**src/rtl/lfsr_capture_fifo.sv**
```systemverilog
// lfsr_capture_fifo
//   Captures a bounded (capture_len != 0) or continuous (capture_len == 0,
//   ended by stop) run of LFSR words into a DEPTH-entry FIFO. The bus-side
//   reader takes the words out over a valid/ready handshake. Words offered
//   while the FIFO is full and not being popped are dropped and counted.
//   The block reports capture completion with a one-cycle done pulse.
//
// Optional feature (macro LFSR_CAPTURE_STUCK_DETECT_EN):
//   If the macro is defined, stuck_err flags an offered word of zero, or an
//   offered word equal to the previous one since start. It stays set until
//   the next honoured start or rst. If the macro is undefined, stuck_err is
//   tied to 0.
//
// Ports:
//   clk, rst            clock (posedge), asynchronous active-high reset
//   start, stop         capture control pulses (start honoured in IDLE,
//                       stop honoured in CAPTURE; start wins in IDLE)
//   capture_len         words to capture, 0 = continuous; sampled on start
//   in_valid, in_data   upstream LFSR word stream (no backpressure)
//   out_valid, out_ready, out_data
//                       first-word fall-through read port
//   level               FIFO occupancy
//   busy                capture or drain in progress
//   done                one-cycle pulse when the drain completes
//   overflow_cnt        words dropped since the last start (saturating)
//   stuck_err           sticky upstream-lockup flag (see above)
//
// Handshake: a word moves from the FIFO to the consumer at every rising
// edge where out_valid && out_ready. out_valid depends only on FIFO state,
// never on out_ready. out_data reads 0 while out_valid is 0, and the
// consumer must not rely on it then.
//
// The FSM state is held in state_q (type state_t) so that checkers can
// bind to it.

module lfsr_capture_fifo #(
    parameter int DATA_W = 32,
    parameter int DEPTH  = 8,
    parameter int CNT_W  = 16
) (
    input  logic                     clk,
    input  logic                     rst,
    input  logic                     start,
    input  logic                     stop,
    input  logic [CNT_W-1:0]         capture_len,
    input  logic                     in_valid,
    input  logic [DATA_W-1:0]        in_data,
    output logic                     out_valid,
    input  logic                     out_ready,
    output logic [DATA_W-1:0]        out_data,
    output logic [$clog2(DEPTH):0]   level,
    output logic                     busy,
    output logic                     done,
    output logic [CNT_W-1:0]         overflow_cnt,
    output logic                     stuck_err
);

    localparam int PW = $clog2(DEPTH);
    localparam int LW = PW + 1;
    localparam logic [LW-1:0] FULL_LVL = LW'(DEPTH);

    typedef enum logic [1:0] {
        ST_IDLE    = 2'd0,
        ST_CAPTURE = 2'd1,
        ST_DRAIN   = 2'd2
    } state_t;

    state_t            state_q, state_d;
    logic              done_q, done_d;
    logic [CNT_W-1:0]  len_q;
    logic [CNT_W-1:0]  offered_q;
    logic [CNT_W-1:0]  offered_next;
    logic [CNT_W-1:0]  ovf_q;
    logic [PW-1:0]     wr_ptr_q, rd_ptr_q;
    logic [LW-1:0]     level_q;
    logic [DATA_W-1:0] mem [DEPTH];

    logic full, pop, offer, push, drop, start_take;

    always_comb begin
        state_d      = state_q;
        done_d       = 1'b0;
        full         = (level_q == FULL_LVL);
        pop          = (level_q != '0) && out_ready;
        offer        = (state_q == ST_CAPTURE) && in_valid;
        // A full FIFO still takes a word when the same edge pops one.
        push         = offer && (!full || pop);
        drop         = offer && full && !pop;
        start_take   = (state_q == ST_IDLE) && start;
        offered_next = offered_q + CNT_W'(1);

        case (state_q)
            ST_IDLE: begin
                if (start) state_d = ST_CAPTURE;
            end
            ST_CAPTURE: begin
                // Dropped words count too, so a bounded capture always
                // spans exactly capture_len valid input cycles.
                if (stop || (offer && (len_q != '0) && (offered_next == len_q)))
                    state_d = ST_DRAIN;
            end
            ST_DRAIN: begin
                if (level_q == '0) begin
                    state_d = ST_IDLE;
                    done_d  = 1'b1;
                end
            end
            default: state_d = ST_IDLE;
        endcase
    end

    always_ff @(posedge clk or posedge rst) begin
        if (rst) begin
            state_q   <= ST_IDLE;
            done_q    <= 1'b0;
            len_q     <= '0;
            offered_q <= '0;
            ovf_q     <= '0;
            wr_ptr_q  <= '0;
            rd_ptr_q  <= '0;
            level_q   <= '0;
        end else begin
            state_q <= state_d;
            done_q  <= done_d;

            if (start_take) begin
                len_q     <= capture_len;
                offered_q <= '0;
            end else if (offer) begin
                offered_q <= offered_next;
            end

            if (start_take)
                ovf_q <= '0;
            else if (drop && (ovf_q != '1))
                ovf_q <= ovf_q + CNT_W'(1);

            if (push) wr_ptr_q <= wr_ptr_q + PW'(1);
            if (pop)  rd_ptr_q <= rd_ptr_q + PW'(1);

            case ({push, pop})
                2'b10:   level_q <= level_q + LW'(1);
                2'b01:   level_q <= level_q - LW'(1);
                default: level_q <= level_q;
            endcase
        end
    end

    // The storage array has no reset. Reads are gated by level, so stale
    // contents are never visible.
    always_ff @(posedge clk) begin
        if (push) mem[wr_ptr_q] <= in_data;
    end

`ifdef LFSR_CAPTURE_STUCK_DETECT_EN
    logic [DATA_W-1:0] prev_q;
    logic              have_prev_q;
    logic              stuck_q;

    always_ff @(posedge clk or posedge rst) begin
        if (rst) begin
            prev_q      <= '0;
            have_prev_q <= 1'b0;
            stuck_q     <= 1'b0;
        end else if (start_take) begin
            prev_q      <= '0;
            have_prev_q <= 1'b0;
            stuck_q     <= 1'b0;
        end else if (offer) begin
            if ((in_data == '0) || (have_prev_q && (in_data == prev_q)))
                stuck_q <= 1'b1;
            prev_q      <= in_data;
            have_prev_q <= 1'b1;
        end
    end

    assign stuck_err = stuck_q;
`else
    assign stuck_err = 1'b0;
`endif

    assign out_valid    = (level_q != '0);
    assign out_data     = (level_q != '0) ? mem[rd_ptr_q] : '0;
    assign level        = level_q;
    assign busy         = (state_q != ST_IDLE);
    assign done         = done_q;
    assign overflow_cnt = ovf_q;

endmodule

```
**config.mk**
```make
export PLATFORM = ihp-sg13g2
export DESIGN_NAME = lfsr_capture_fifo
export DESIGN_NICKNAME = d
export VERILOG_FILES = /design/src/rtl/lfsr_capture_fifo.sv
export SDC_FILE = /design/constraint.sdc
export NUM_CORES = 1
export LEC_CHECK = 0
export ABC_AREA = 1
export BUFFER_PORTS_ARGS = -buffer_cell sg13g2_buf_2
export CORE_MARGIN = 25
export CORE_UTILIZATION = 45
export DETAILED_ROUTE_END_ITERATION = 6
export PLACE_DENSITY = 0.66
export SLEW_MARGIN = 40
export SYNTH_ARGS = -nofsm -noshare
export SYNTH_HDL_FRONTEND = slang
export SYNTH_SLANG_ARGS = --single-unit
```
**constraint.sdc**
```tcl
create_clock -name clk -period 2.3 [get_ports clk]
set_input_delay 0.345 -clock clk [delete_from_list [all_inputs] [get_ports clk]]
set_output_delay 0.345 -clock clk [all_outputs]
set_load 0.02 [all_outputs]
```
==> impl_results.md <==
- Worst endpoint required time: 1960 ps
- Vias in the first global route: 12595
- Synthesis-stage register bit count: 317
- WS Path Type: reg2out
- WL/cell: 25.53 um
- Area Overhead vs Synth: 20.23%
- Core box area: 59110 um^2
- Post-Route Utilization: 54.96%
- Placed cells: 2096
- Row cnt: 64
- Port Buf Inserts: 108
- Sum Neg Setup Slack: 0 ps
- Num CTS Buffers: 49
- Clock-pin slew on the worst setup and hold paths: 30 ps
- Hold depth: 3
- First-pass GRT wire length: 84.62 mm
- HP Class: in2reg
- Clock latency on the worst-skew pair: 310 ps
- Outcome: finished clean
- Non-filler cells, final: 2148
- Overall Power: 0.02151 W
- RSZ-0062 raised after global routing: false
- Initial antenna violation count: 0
- Setup Viol. Count Final: 0
- Hold slack: 206.1 ps
- Synth Warn #: 1
- Share of cells above drive strength 1: 8.892%
- Tapcell count: 0
- PwrDens: 662.1 nW/um^2
- Largest net degree at the start of global routing: 9
- TritonCTS clock tree: done
- Leak: 1825 nW
- Crit path DAT: 1770 ps
- VDD IR max: 10.31 mV
- Grt ovf: 0
- Register area: 15530 um^2
- N_diodes: 0
- Maxcap violations: 0
- Type of origin of the critical path: flop
- Area contributors post-synth: dfrbpq_1 (57%), o21ai_1 (9.8%), nand2_1 (9.3%), nand3_1 (4.9%), nand2b_1 (4.5%)
- Mapped Cells: 1666
- # H-tree levels: 3
- Fmax: 472.5 MHz
- Max-fanout violation count: 0
- Routed Wire Length: 54.83 mm
- Chip Width: 295.0 um
- Fin crit share: 92.02%
- Fillers: 3338
- Die area: 87050 um^2
- DR iter-0 viols: 587
- Post-layout nets: 2203
- R2R depth: 15
- Die height: 295.0 um
- DRC: 0
- DR pass1 iterations: 4
- Final min period: 2116 ps
- Post-synth top area share: 57.48%
- Root Buffer: buf_8
- CTS Sinks: 317
- Slew Limit Fails: 0
- CP max FO: 8
- I/O Pins: 110
- Vias: 12290
- Seq/Total Area, Yosys: 57.48%
- Syn avg cell area: 16.22 um^2
- Distinct cells, synth: 28
- Yosys top cell by area: dfrbpq_1
- Slew @ Worst Pin: 350.6 ps
- Vias per inst: 5.722
- Cell area after synthesis: 27020 um^2
- Clock tree buffer depth: 3
- Antenna Nets Post-Route: 0
- Hold Vio Cnt, Final: 0
- Post-DP HPWL: 40.90 mm
- Max-slew headroom: 86.02%
- Starting density of the core: 45.71%
- Multi-input gate area: 10150 um^2
- Routability congestion estimate: 0.4686
- Skew final: 9.943 ps
- Gr usage total: 8.169%
- CP Capture Type: output port
[where the power goes]
group	internal (W)	switching, W	total [W]
combinational	0.00234	0.00336	0.00571
sequential	0.0106	0.000782	0.0114
clock	0.00284	0.00158	0.00442
total	0.0158	0.00573	0.0215
[critical path, cell delays in order (launching register included)]
cell and delay [ps]:
dfrbpq_1 190, buf_1 150, inv_1 210, buf_4 200
buf_4 140, buf_2 140, nand2b_1 70, nand3_1 50
nand3_1 100, and3_1 110, buf_2 100
[flip-flops by register name, indices dropped and copies added, names as in the netlist]
register      cells
len_q            16
mem             256
offered_q        16
rd_ptr_q          3
level             4
state_q           2
overflow_cnt     16
done              1
wr_ptr_q          3
[logic make-up (layout without fill, tap and decap cells)]
kind of cell / count (synthesis) / in the layout / synth area share, %
xor+xnor: 28 / 28 / 1.504
flops: 317 / 317 / 57.48
simple gates: 735 / 735 / 22.77
other cells: 2 / 257 / 0.05372
buf+inv: 203 / 430 / 4.896
mux: 7 / 7 / 0.4701
compound gates: 374 / 374 / 12.83
[per-stage QoR]
| stage | setup slack, ps | instance area (um^2) |
|---|---|---|
| 6_report | 183.5 | 32490 |
| 5_1_grt | 2.871 | 32490 |
| 4_1_cts | 134.0 | 32470 |
| 3_5_place_dp | 207.6 | 30420 |
| 3_3_place_gp | 345.8 | 30420 |
| 2_1_floorplan | 475.8 | 28870 |
[metal layers]
layer | up-vias | track usage, % | wire length [um]
Metal1 | 6511 | - | -
Metal3 | 172 | 12.93 | 23790
Metal5 | - | 0 | 0
Metal4 | 0 | 0.1045 | 1038
Metal2 | 5607 | 20.41 | 30000
[worst paths after layout]
path	startpoint	end	slack, ps
worst max-delay path	rd_ptr_q[0]	out_data[17]	180
worst min-delay path	capture_len[9]	len_q[9]	210
worst max register to register	offered_q[0]	state_q[1]	260
worst min register to register	mem[0][17]	mem[0][17]	290
max in group asynchronous	rst	rd_ptr_q[1]	1340
min in group asynchronous	rst	overflow_cnt[4]	400
[layout make-up]
type,count,share of cell area [%]
sequential,317,47.80
tie,257,5.742
inverter,92,1.542
multi-input combinational,1144,31.26
timing repair buffer,288,7.345
clock buffer,50,6.311
[cells in the mapped netlist (all sizes together)]
cell and number:
xnor2 24, and3 32, inv 92, mux2 7
nor4 6, nand3 147, tiehi 1, nand2b 133
tielo 1, a221oi 1, buf 111, xor2 4
or2 1, nor3 14, nand3b 2, nor2 35
a21oi 44, and2 1, dfrbpq 317, nand4 8
nor2b 5, a22oi 38, o21ai 291, nand2 351
[cell usage in the layout (no fill, tap or decap), types with 24 or more instances in the layout]
cell type	netlist	layout
nand2_1	347	347
dfrbpq_1	317	317
o21ai_1	291	291
tiehi	1	256
buf_1	110	155
nand3_1	147	147
nand2b_1	133	133
buf_2	0	123
inv_1	92	92
a21oi_1	44	44
buf_16	0	40
a22oi_1	38	38
nor2_1	33	33
and3_1	32	32
xnor2_1	24	24
[what timing repair did]
item | CTS | global route
setup buffers | 0 | 2
hold buffers | 0 | 0
resized for setup | 0 | 0
setup endpoints to repair | 0 | 1
No activity file was read; power rests on OpenSTA's default activity.
